<file path="src/rtl/vend_pkg.sv">
// Shared types and constants for the vending controller: FSM states,
// coin encoding, price table and datapath widths.
package vend_pkg;

    localparam int CREDIT_W = 5;
    localparam int SLOT_N   = 4;
    localparam logic [CREDIT_W-1:0] CREDIT_MAX = 5'd31;

    typedef enum logic [1:0] {
        ST_CREDIT   = 2'd0,
        ST_DISPENSE = 2'd1,
        ST_CHANGE   = 2'd2
    } vend_state_t;

    localparam logic [1:0] COIN_NONE = 2'b00;
    localparam logic [1:0] COIN_ONE  = 2'b01;
    localparam logic [1:0] COIN_TWO  = 2'b10;
    localparam logic [1:0] COIN_BAD  = 2'b11;

    localparam logic [CREDIT_W-1:0] PRICE [SLOT_N] = '{5'd3, 5'd4, 5'd5, 5'd6};

    function automatic logic [CREDIT_W-1:0] price_of(input logic [1:0] slot);
        return PRICE[slot];
    endfunction

    // Value in units of an encoded coin; invalid and empty codes are worth 0.
    function automatic logic [1:0] coin_value(input logic [1:0] coin);
        case (coin)
            COIN_ONE: return 2'd1;
            COIN_TWO: return 2'd2;
            default:  return 2'd0;
        endcase
    endfunction

endpackage

</file>
<file path="src/rtl/vend_if.sv">
// Customer/dispenser-facing signal bundle of the vending controller.
interface vend_if;
    import vend_pkg::*;

    logic [1:0]          coin;
    logic                sel_valid;
    logic [1:0]          sel;
    logic                cancel;
    logic                restock;
    logic                disp_ack;
    logic                disp_req;
    logic [1:0]          disp_slot;
    logic                change_coin;
    logic [CREDIT_W-1:0] credit;
    logic [SLOT_N-1:0]   sold_out;
    logic                busy;
    logic                coin_reject;
    logic                sel_error;
    logic                disp_fault;

    modport master (
        output coin, sel_valid, sel, cancel, restock, disp_ack,
        input  disp_req, disp_slot, change_coin, credit, sold_out,
               busy, coin_reject, sel_error, disp_fault
    );

    modport slave (
        input  coin, sel_valid, sel, cancel, restock, disp_ack,
        output disp_req, disp_slot, change_coin, credit, sold_out,
               busy, coin_reject, sel_error, disp_fault
    );

endinterface

</file>
<file path="src/rtl/vend_stock.sv">
// Per-slot stock counters with decrement, bulk restock and sold-out flags.
module vend_stock
    import vend_pkg::*;
#(
    parameter int STOCK_INIT = 7
) (
    input  logic              clk,
    input  logic              rst,
    input  logic              dec,
    input  logic [1:0]        dec_slot,
    input  logic              restock,
    output logic [SLOT_N-1:0] sold_out
);

    localparam logic [2:0] INIT = 3'(STOCK_INIT);

    logic [SLOT_N-1:0][2:0] stock_q;

    // Reload all slots on restock, otherwise count one item out on dispense.
    always_ff @(posedge clk) begin
        if (!rst) begin
            stock_q <= {SLOT_N{INIT}};
        end else begin
            for (int i = 0; i < SLOT_N; i++) begin
                if (restock) begin
                    stock_q[i] <= INIT;
                end else if (dec && dec_slot == 2'(i) && stock_q[i] != 3'd0) begin
                    stock_q[i] <= stock_q[i] - 3'd1;
                end
            end
        end
    end

    // A slot is sold out exactly when its counter is empty.
    always_comb begin
        sold_out = '0;
        for (int i = 0; i < SLOT_N; i++) begin
            sold_out[i] = (stock_q[i] == 3'd0);
        end
    end

endmodule

</file>
<file path="src/rtl/vend_controller.sv">
// Vending controller: accumulates credit, sells from four slots through a
// request/acknowledge dispenser and refunds change one unit per cycle.
module vend_controller
    import vend_pkg::*;
#(
    parameter int STOCK_INIT  = 7,
    parameter int ACK_TIMEOUT = 15
) (
    input  logic  clk,
    input  logic  rst,
    vend_if.slave bus
);

    localparam int TMO_W = $clog2(ACK_TIMEOUT + 1);
    localparam logic [TMO_W-1:0] TMO_LAST = TMO_W'(ACK_TIMEOUT - 1);

    vend_state_t         state;
    logic [CREDIT_W-1:0] credit_q;
    logic [TMO_W-1:0]    tmo_cnt;
    logic [1:0]          slot_q;
    logic                disp_req_q;
    logic                busy_q;
    logic                change_q;
    logic                reject_q;
    logic                sel_err_q;
    logic                fault_q;
    logic [SLOT_N-1:0]   sold_out;
    logic                stock_dec;
    logic                stock_reload;
    logic [CREDIT_W:0]   coin_sum;
    logic [CREDIT_W-1:0] sel_price;
    logic                sel_ok;

    // Saturating credit add; a refund can never push credit past the maximum.
    function automatic logic [CREDIT_W-1:0] sat_add(input logic [CREDIT_W-1:0] a,
                                                    input logic [CREDIT_W-1:0] b);
        logic [CREDIT_W:0] s;
        s = {1'b0, a} + {1'b0, b};
        return (s > {1'b0, CREDIT_MAX}) ? CREDIT_MAX : s[CREDIT_W-1:0];
    endfunction

    assign stock_dec    = (state == ST_DISPENSE) && bus.disp_ack;
    assign stock_reload = (state == ST_CREDIT) && bus.restock;

    vend_stock #(.STOCK_INIT(STOCK_INIT)) u_stock (
        .clk      (clk),
        .rst      (rst),
        .dec      (stock_dec),
        .dec_slot (slot_q),
        .restock  (stock_reload),
        .sold_out (sold_out)
    );

    // Decode the coin sum and selection admissibility for the CREDIT state.
    always_comb begin
        coin_sum  = {1'b0, credit_q} + (CREDIT_W+1)'(coin_value(bus.coin));
        sel_price = price_of(bus.sel);
        sel_ok    = (credit_q >= sel_price) && !sold_out[bus.sel];
    end

    // Main FSM; every output is a register updated alongside the state.
    always_ff @(posedge clk) begin
        if (!rst) begin
            state      <= ST_CREDIT;
            credit_q   <= '0;
            tmo_cnt    <= '0;
            slot_q     <= '0;
            disp_req_q <= 1'b0;
            busy_q     <= 1'b0;
            change_q   <= 1'b0;
            reject_q   <= 1'b0;
            sel_err_q  <= 1'b0;
            fault_q    <= 1'b0;
        end else begin
            change_q  <= 1'b0;
            reject_q  <= 1'b0;
            sel_err_q <= 1'b0;
            fault_q   <= 1'b0;
            case (state)
                ST_CREDIT: begin
                    if (bus.cancel) begin
                        reject_q <= (bus.coin != COIN_NONE);
                        if (credit_q != '0) begin
                            state  <= ST_CHANGE;
                            busy_q <= 1'b1;
                        end
                    end else if (bus.sel_valid) begin
                        reject_q <= (bus.coin != COIN_NONE);
                        if (sel_ok) begin
                            credit_q   <= credit_q - sel_price;
                            slot_q     <= bus.sel;
                            tmo_cnt    <= '0;
                            disp_req_q <= 1'b1;
                            busy_q     <= 1'b1;
                            state      <= ST_DISPENSE;
                        end else begin
                            sel_err_q <= 1'b1;
                        end
                    end else if (bus.coin != COIN_NONE) begin
                        if (bus.coin == COIN_BAD || coin_sum > {1'b0, CREDIT_MAX}) begin
                            reject_q <= 1'b1;
                        end else begin
                            credit_q <= coin_sum[CREDIT_W-1:0];
                        end
                    end
                end
                ST_DISPENSE: begin
                    reject_q  <= (bus.coin != COIN_NONE);
                    sel_err_q <= bus.sel_valid;
                    if (bus.disp_ack) begin
                        disp_req_q <= 1'b0;
                        if (credit_q != '0) begin
                            state <= ST_CHANGE;
                        end else begin
                            state  <= ST_CREDIT;
                            busy_q <= 1'b0;
                        end
                    end else if (tmo_cnt == TMO_LAST) begin
                        // Dispenser never answered: give the money back.
                        disp_req_q <= 1'b0;
                        fault_q    <= 1'b1;
                        credit_q   <= sat_add(credit_q, price_of(slot_q));
                        state      <= ST_CHANGE;
                    end else begin
                        tmo_cnt <= tmo_cnt + 1'b1;
                    end
                end
                ST_CHANGE: begin
                    reject_q  <= (bus.coin != COIN_NONE);
                    sel_err_q <= bus.sel_valid;
                    if (credit_q != '0) begin
                        change_q <= 1'b1;
                        credit_q <= credit_q - CREDIT_W'(1);
                        if (credit_q == CREDIT_W'(1)) begin
                            state  <= ST_CREDIT;
                            busy_q <= 1'b0;
                        end
                    end else begin
                        state  <= ST_CREDIT;
                        busy_q <= 1'b0;
                    end
                end
                default: begin
                    state  <= ST_CREDIT;
                    busy_q <= 1'b0;
                end
            endcase
        end
    end

    assign bus.disp_req    = disp_req_q;
    assign bus.disp_slot   = slot_q;
    assign bus.change_coin = change_q;
    assign bus.credit      = credit_q;
    assign bus.sold_out    = sold_out;
    assign bus.busy        = busy_q;
    assign bus.coin_reject = reject_q;
    assign bus.sel_error   = sel_err_q;
    assign bus.disp_fault  = fault_q;

endmodule

</file>
<file path="src/flat_wrapper.sv">
// flat-port wrapper written by rule: the top's interface ports become plain ports
module vend_controller_flat import vend_pkg::*;
#(
    parameter int STOCK_INIT  = 7,
    parameter int ACK_TIMEOUT = 15
)
  (clk, rst, bus_coin, bus_sel_valid, bus_sel, bus_cancel, bus_restock, bus_disp_ack, bus_disp_req, bus_disp_slot, bus_change_coin, bus_credit, bus_sold_out, bus_busy, bus_coin_reject, bus_sel_error, bus_disp_fault);
  vend_if bus_i ();
  input  logic clk;
  input  logic rst;
  input wire logic [$bits(bus_i.coin)-1:0] bus_coin;
  input wire logic [$bits(bus_i.sel_valid)-1:0] bus_sel_valid;
  input wire logic [$bits(bus_i.sel)-1:0] bus_sel;
  input wire logic [$bits(bus_i.cancel)-1:0] bus_cancel;
  input wire logic [$bits(bus_i.restock)-1:0] bus_restock;
  input wire logic [$bits(bus_i.disp_ack)-1:0] bus_disp_ack;
  output wire logic [$bits(bus_i.disp_req)-1:0] bus_disp_req;
  output wire logic [$bits(bus_i.disp_slot)-1:0] bus_disp_slot;
  output wire logic [$bits(bus_i.change_coin)-1:0] bus_change_coin;
  output wire logic [$bits(bus_i.credit)-1:0] bus_credit;
  output wire logic [$bits(bus_i.sold_out)-1:0] bus_sold_out;
  output wire logic [$bits(bus_i.busy)-1:0] bus_busy;
  output wire logic [$bits(bus_i.coin_reject)-1:0] bus_coin_reject;
  output wire logic [$bits(bus_i.sel_error)-1:0] bus_sel_error;
  output wire logic [$bits(bus_i.disp_fault)-1:0] bus_disp_fault;
  assign bus_i.coin = bus_coin;
  assign bus_i.sel_valid = bus_sel_valid;
  assign bus_i.sel = bus_sel;
  assign bus_i.cancel = bus_cancel;
  assign bus_i.restock = bus_restock;
  assign bus_i.disp_ack = bus_disp_ack;
  assign bus_disp_req = bus_i.disp_req;
  assign bus_disp_slot = bus_i.disp_slot;
  assign bus_change_coin = bus_i.change_coin;
  assign bus_credit = bus_i.credit;
  assign bus_sold_out = bus_i.sold_out;
  assign bus_busy = bus_i.busy;
  assign bus_coin_reject = bus_i.coin_reject;
  assign bus_sel_error = bus_i.sel_error;
  assign bus_disp_fault = bus_i.disp_fault;
  vend_controller #(.STOCK_INIT(STOCK_INIT), .ACK_TIMEOUT(ACK_TIMEOUT)) u_core (.clk(clk), .rst(rst), .bus(bus_i));
endmodule
</file>
<file path="config.mk">
export PLATFORM = ihp-sg13g2
export DESIGN_NAME = vend_controller_flat
export DESIGN_NICKNAME = d
export VERILOG_FILES = /design/src/rtl/vend_pkg.sv /design/src/rtl/vend_if.sv /design/src/rtl/vend_stock.sv /design/src/rtl/vend_controller.sv /design/src/flat_wrapper.sv
export SDC_FILE = /design/constraint.sdc
export NUM_CORES = 1
export LEC_CHECK = 0
export CORE_UTILIZATION = 30
export CTS_CLUSTER_DIAMETER = 50
export DETAILED_ROUTE_END_ITERATION = 16
export DONT_BUFFER_PORTS = 1
export PLACE_DENSITY_LB_ADDON = 0.1
export SLEW_MARGIN = 20
export SYNTH_ARGS = -nofsm -noshare
export SYNTH_HDL_FRONTEND = slang
export SYNTH_SLANG_ARGS = --single-unit
</file>
<file path="constraint.sdc">
create_clock -name clk -period 3.2 [get_ports clk]
set_clock_uncertainty 0.1 [all_clocks]
set_input_delay 0.8 -clock clk [delete_from_list [all_inputs] [get_ports clk]]
set_output_delay 0.8 -clock clk [all_outputs]
set_load 0.02 [all_outputs]
</file>
# [Yosys cells after proc, flatten, opt, wreduce, memory -nomap -nowiden]
# Index checks and enable logic that the tools add are counted.
[op_classes] n_lt_le_gt_ge=6 n_addsub=9 n_bitwise=5 eq_ne=27 reduce_logical=37 mux=59
[ops] operator="$mux 5" count=13
[ops] operator="$mux 1" count=21
[ops] operator="$bmux 5 s2" count=2
[ops] operator="$mux 4" count=5
[ops] operator="$mux 2" count=9
[ops] operator="$ne 3x3->1 const B" count=6
[ops] operator="$pmux 5 s3" count=1
[ops] operator="$reduce_bool 3->1" count=5
[ops] operator="$ne 2x2->1 const B" count=7
[ops] operator="$gt 6x5->1 const B" count=2
[ops] operator="$logic_not 3->1" count=4
[ops] operator="$reduce_and 6->1" count=2
[ops] operator="$sub 3x1->3 const B" count=4
[ops] operator="$logic_and 1x1->1" count=11
[ops] operator="$eq 2x2->1 const B" count=5
[ops] operator="$reduce_and 5->1" count=2
[ops] operator="$pmux 4 s2" count=1
[ops] operator="$reduce_and 8->1" count=1
[ops] operator="$add 5x2->6" count=1
[ops] operator="$add 5x5->6" count=1
[ops] operator="$eq 2x1->1 const B" count=3
[ops] operator="$ge 3x3->1 const B" count=2
[ops] operator="$ne 3x2->1 const B" count=2
[ops] operator="$not 2->3" count=2
[ops] operator="23 further kinds" count=31
[totals] reg_bits=31 wordCells=157

# [Depth between registers and ports, before layout]
# Gate-level depths: netlist of the first run.
[logic_depth] word_depth=10 ltp_mapped=8 ltp_nobuf=7

# [By module]
# From an unflattened synthesis of the first run, not the netlist that was laid out.
[unflattened] hier_cells=289 area_unflattened_um2=4029.7
[modules_own_cells] mod="vend_controller" area_each_um2=2951.9 cells_per_inst=225 instances=1
[modules_own_cells] mod="vend_stock" area_each_um2=1077.8 cells_per_inst=64 instances=1

# [Worst setup path before layout of the first run]
# OpenSTA, ideal clock, no wires.
[synth_timing] path_kind="input port to flip-flop" startpoint="input port bus_coin[1]" endpoint="register u_core.credit_q[1] (netlist: u_core.bus.credit[1])" path_slack_ns=1.333 stages=7 n_path_buf=0 required_time_ns=2.973 t_arrival_ns=1.639 path_cell_list="nand3b_1 a21oi_2 nand3_1 a221oi_1 nor2_2 mux2_1 o21ai_1"
[synth_between] elab_chain_len=8
[synth_rtl] element="start: declaration" line="flat_wrapper.sv:11" rtl="input wire logic [$bits(bus_i.coin)-1:0] bus_coin;"
[synth_rtl] element="branches (longest 8 deep; another with $add 5x2->6)"
[synth_rtl] element="end signal: assignment" line="vend_controller.sv:90" rtl="credit_q <= credit_q - sel_price;"
[synth_rtl] element="end signal: assignment" line="vend_controller.sv:103" rtl="credit_q <= coin_sum[CREDIT_W-1:0];"
[synth_rtl] element="end signal: assignment" line="vend_controller.sv:122" rtl="credit_q <= sat_add(credit_q, price_of(slot_q));"
[synth_rtl] element="end: declaration" line="vend_controller.sv:18" rtl="logic [CREDIT_W-1:0] credit_q;"
# Parallel ways; which one is timed is not known. The select of a mux whose other input is x is not followed.
# A chain may end at the register's enable or synchronous reset.

# [Final worst setup path of the first run]
[layout_timing] startpoint="input port bus_sel[0]" endpoint="register u_core.slot_q[1] (netlist: u_core.bus.disp_slot[1])"
[layout_between] elab_chain_len=7
[layout_rtl] element="start: declaration" line="flat_wrapper.sv:13" rtl="input wire logic [$bits(bus_i.sel)-1:0] bus_sel;"
[layout_rtl] element="$not 2->3 (not written as such)" line="vend_pkg.sv:23" rtl="return PRICE[slot];"
[layout_rtl] element="$bmux 5 s2" line="vend_pkg.sv:23"
[layout_rtl] element="$mux 5 (not written as such) (2 in series)" line="vend_pkg.sv:23"
[layout_rtl] element="$ge 5x5->1" line="vend_controller.sv:58" rtl="sel_ok = (credit_q >= sel_price) && !sold_out[bus.sel];"
[layout_rtl] element="$logic_and 1x1->1 (*)" line="vend_controller.sv:58"
[layout_rtl] element="$reduce_and 4->1 (no source line) (*)"
[layout_rtl] element="end signal: assignment" line="vend_controller.sv:91" rtl="slot_q <= bus.sel;"
[layout_rtl] element="end: declaration" line="vend_controller.sv:20" rtl="logic [1:0] slot_q;"
# Mark *: on every way between the ends. The rest lies on a longest branch, timed or not. The select of a mux whose other input is x is not followed.

==> flow_summary.ini, run 1 <==
[sta]
relSlewSlack = 0.815
fmax_mhz = 546
setup_viol = 0
slew_violations = 0
min_period_ns = 1.83
finalHoldViolations = 0
whs_ns = 0.223
fin_crit_sh = 0.572
fin_setup_tns_ns = 0
drv_fanout = 0
rsz0062_at_grt = no
worst_pin_slew_ns = 0.464
finalWorstSetupSlack_ns = 1.37

[route]
via_count = 1910
totalWireLength_mm = 8.07
vias_per_cell = 6.14
wl_per_cell_um = 26.0
drtPass1Iterations = 4
drc = 0
ant_nets = 0
drt_iter0_drc = 79

[synthesis]
synth_top_area_frac = 0.392
synth_ff_type = dfrbpq_1
synth_common_cells = dfrbpq_1 (31), nand2_1 (29), a21oi_1 (24), o21ai_1 (24), nor2_1 (20)
yosysUniqueCellTypes = 37
synth_most_common_cell = dfrbpq_1
synth_seq_cells = 31
yosys_warnings = 1
seq_area_frac_synth = 0.392
postSynthAreaPerCell_sq_um = 14.4
syn-instance-count = 269
synth_area_sq_um = 3880
yosysTopAreaCell = dfrbpq_1
synth_area_leaders = dfrbpq_1 (39%), a21oi_1 (5.6%), o21ai_1 (5.6%)

[cells_and_area]
area_delta_synth_final_pct = 8.24
utilization = 0.338
multi_input_area_sq_um = 2130
regArea_sq_um = 1520
layout-drive-gt1-share = 0.0740
n_antenna_cell = 0
nets = 322
nFillCells = 859
fin_cells = 311
fin_area_sq_um = 4200

[grt]
antenna_found_initial = 0
grt_pass1_wl_mm = 12.8
first_global_vias = 1957
overflow = 0
track_usage = 0.0532
grt_max_degree = 15

[floorplanning]
core_sq_um = 12400
initial_utilization = 0.312
dieArea_sq_um = 22100
nWellTaps = 0
die_x_um = 149
die_h_um = 149
ios = 27
rows = 29

[pwr]
cellLeakagePower_nw = 518
p_seq_frac = 0.482
p_int_mw = 0.867
pwr-share-clk = 0.157
netSwitchingFraction = 0.330
power_mw = 1.29
vdd_drop_max_uv = 2080
switchingPower_mw = 0.428
power_density_nw_per_um2 = 309
pwr-share-comb = 0.361

[placement]
dp_hpwl_mm = 6.34
placed_area_sq_um = 4060
gp_congestion = 0.469
port_buffers = 0
dp.cells = 301
pre_cts_slack_ns = 1.14

[worst_setup_path]
path_cells = nor2b_2 > o21ai_1 > a21oi_2 > nand4_1 > mux2_1 > and2_1
crit_required_ns = 3.22
worst_ep_arrival_time_ns = 1.85
setup.worst_path.class = in -> reg
slowest_stage = nand4_1
cp-end-kind = flip-flop
max_stage_delay_ns = 0.42
start_kind = primary input
crit_family = simple AND/OR/NAND/NOR gates
worst-path-buf-inv = 0
critPathMaxFanout = 6

[worst_hold_path]
hold_class = reg -> reg

[job]
drv_cap = 0

[cts]
clk_latency_ns = 0.23
cts_tree = built
numCtsBuffers = 9
hold_buffers = 0
cts.sinks = 31
clk_pin_slew_ns = 0.04
post-cts-setup-buffer-count = 0
cts_resized = 0
clk_path_buf_depth = 2
cts-root-buf = buf_4
cts_max_level = 3

[status]
status = complete, no violations
## per-layer routing
layer,vias up,global-route usage,routed length (um)
Metal5,-,0,1
Metal4,2,0,121
Metal3,32,0.0917,3790
Metal2,853,0.125,4160
Metal1,1023,-,-
## area by class of cell
| cell class | count | area share |
|---|---|---|
| clock buffer | 9 | 0.0311 |
| clock inverter | 1 | 0.00130 |
| inverter | 14 | 0.0186 |
| multi-input combinational | 210 | 0.508 |
| sequential | 31 | 0.362 |
| tie | 31 | 0.0536 |
| timing repair buffer | 15 | 0.0259 |
## power by group through the flow
stage / Clock, mW / Sequential (mW) / Combinational (mW)
floorplan: 0 / 0.622 / 0.386
global placement: 0 / 0.633 / 0.474
detailed placement: 0 / 0.634 / 0.464
CTS: 0.216 / 0.628 / 0.467
global route: 0.232 / 0.634 / 0.521
finish: 0.203 / 0.624 / 0.468
## registers in the layout (all words and copies together) (netlist names)
name / flops
u_core.bus.disp_slot: 2
u_core.bus.busy: 1
u_core.tmo_cnt: 4
u_core.bus.coin_reject: 1
u_core.bus.sel_error: 1
u_core.u_stock.stock_q: 12
u_core.state: 2
u_core.bus.credit: 5
u_core.bus.change_coin: 1
u_core.bus.disp_fault: 1
u_core.bus.disp_req: 1
## worst paths after layout
check	from	endpoint	slack, ns	cells after the start
max	bus_sel[0]	u_core.bus.disp_slot[1]	1.37	6
min	u_core.u_stock.stock_q[2]	u_core.u_stock.stock_q[2]	0.22	2
max reg2reg	u_core.bus.credit[0]	u_core.bus.credit[4]	1.43	9
min reg2reg	u_core.u_stock.stock_q[2]	u_core.u_stock.stock_q[2]	0.22	2
## tightest hold or removal path, stage by stage (launching register included)
cell and delay, ns:
dfrbpq_1 0.19, o21ai_1 0.05, nand2_1 0.05
## cell usage in the layout, fill, tap and decap left out, types with 7 or more instances in the layout
master,netlist,layout
nor3_1,12,12
nand3_1,16,16
tiehi,1,31
mux2_1,7,7
dfrbpq_1,31,31
o21ai_1,24,24
inv_1,13,14
a21oi_1,24,24
buf_4,4,9
nand2_1,29,29
nand2b_1,12,12
buf_1,6,15
nor2_1,20,20
## logic make-up (layout without fill, tap and decap cells)
group           count (synthesis)  in the layout  share of synthesized area
xor+xnor                        8              8                     0.0299
simple gates                  131            131                      0.314
mux                             8              8                     0.0426
compound gates                 63             63                      0.163
buf+inv                        27             39                     0.0571
other cells                     1             31                    0.00187
flops                          31             31                      0.392
Note: power is estimated with default switching activity, not from simulation.
==> run 2, diff against run 1 <==
==> constraint.sdc (replaced) <==
create_clock -name clk -period 1.8 [get_ports clk]
set_clock_uncertainty 0.1 [all_clocks]
set_input_delay 0.45 -clock clk [delete_from_list [all_inputs] [get_ports clk]]
set_output_delay 0.45 -clock clk [all_outputs]
set_load 0.02 [all_outputs]
==> run 2 against run 1 <==
Compared with the run above:
- register-to-register slack got worse by 1.2 ns
- count of clock-buffer cells in the layout did not move
- sequential power up 79%
- sequential share of layout area is 1.0 points lower
- critical path depth grew 2
- cell count grew 5.1%
- flip-flop and latch count unchanged
- critical path type is now reg -> reg
==> flow_summary.ini, run 2 (synthesized netlist as in run 1, its figures left out) <==
[status]
status = complete, no violations

[floorplanning]
dieArea_sq_um = 22100
core_sq_um = 12400
die_x_um = 149
initial_utilization = 0.312
die_h_um = 149
rows = 29
ios = 27
nWellTaps = 0

[route]
drt_iter0_drc = 78
via_count = 1955
route.metal4.wl_um = 213
ant_nets = 0
drc = 0
drtPass1Iterations = 4
wl_per_cell_um = 24.8
drt-metal2-wl_mm = 4.01
vias_per_cell = 5.98
metal3_length_mm = 3.86
totalWireLength_mm = 8.12
dr.max_layer_used = Metal5

[worst_setup_path]
cpMostUsedCell = buf_1
cp-startpoint = u_core.bus.credit[1]
r2r-start = u_core.bus.credit[1]
slowest_stage = dfrbpq_1
worst_ep_arrival_time_ns = 1.60
cp-end-kind = flip-flop
critPathMaxFanout = 7
path_cells = buf_1 > buf_1 > or3_1 > nand3_1 > a221oi_1 > nand2_1 > mux2_1 > o21ai_1
crit_required_ns = 1.79
start_kind = flip-flop
setup.worst_path.class = reg -> reg
max_stage_delay_ns = 0.32

[pwr]
power_mw = 2.34
vdd_drop_max_uv = 4210
power_density_nw_per_um2 = 542
cellLeakagePower_nw = 517

[cells_and_area]
largest_reg_flops = 12
n_antenna_cell = 0
nets = 338
final_cell_mix = dfrbpq_1 (31), tiehi (31), nand2_1 (29), buf_1 (29)
area_delta_synth_final_pct = 11.3
fin_area_sq_um = 4320
largest-register = u_core.u_stock.stock_q
layout-drive-gt1-share = 0.0765

[grt]
first_global_vias = 2021
antenna_found_initial = 0
grt_pass1_wl_mm = 12.8
overflow = 0
track_usage = 0.0535
grt_max_degree = 15

[sta]
fin_crit_sh = 0.895
setup_viol = 0
whs_ns = 0.209
rsz0062_at_grt = no
relSlewSlack = 0.869
fmax_mhz = 621
slew_violations = 0
worst_pin_slew_ns = 0.328
finalHoldViolations = 0
min_period_ns = 1.61
fin_setup_tns_ns = 0
drv_fanout = 0

[cts]
cts_resized = 0
cts_tree = built
cts-root-buf = buf_4
post-cts-setup-buffer-count = 0
numCtsBuffers = 9
clk_pin_slew_ns = 0.04
clk_latency_ns = 0.23
hold_buffers = 0
cts.sinks = 31
cts_max_level = 3
clk_path_buf_depth = 2

[placement]
port_buffers = 0
dp_hpwl_mm = 6.53
placed_area_sq_um = 4180
gp_congestion = 0.470

[worst_hold_path]
holdCritStartpoint = rst
hold_class = in -> reg

[job]
drv_cap = 0
## run 2: layer usage
metal,vias up,global-route usage
Metal4,3,0
Metal3,25,0.0920
Metal2,875,0.125
Metal1,1052,-
Metal5,-,0
## run 2: area by class of cell
type	instances	area, sq um
tie	31	225
timing repair buffer	31	229
inverter	14	78.0
clock inverter	1	5.44
fill	827	8100
multi-input combinational	210	2130
sequential	31	1520
clock buffer	9	131
## run 2: worst paths after layout
kind                               end  slack [ns]  cells after the start
max               u_core.bus.credit[1]        0.19                      8
min            u_core.bus.disp_slot[0]        0.21                      1
max reg2reg       u_core.bus.credit[1]        0.19                      8
min reg2reg  u_core.u_stock.stock_q[2]        0.23                      2
## run 2: metrics by stage
| stage | setup WS, ns | cells | util |
|---|---|---|---|
| floorplan | 0.283 | 299 | - |
| finish | 0.189 | 327 | 0.348 |
| CTS | 0.182 | 327 | 0.348 |
| detailed placement | 0.136 | 317 | 0.337 |
| global placement | 0.160 | 317 | 0.337 |
| global route | 0.0152 | 327 | 0.348 |
## run 2: power by group
| part | total (mW) | switching [mW] | internal [mW] |
|---|---|---|---|
| Sequential | 1.12 | 0.102 | 1.01 |
| Combinational | 0.868 | 0.496 | 0.372 |
| Clock | 0.356 | 0.172 | 0.184 |
| Total | 2.34 | 0.769 | 1.57 |
## run 2: critical path, delay by kind of cell (launching register included)
family	cells	cell delay [ns]
flops	1	0.32
simple gates	3	0.29
compound gates	2	0.29
mux	1	0.12
buf+inv	2	0.35
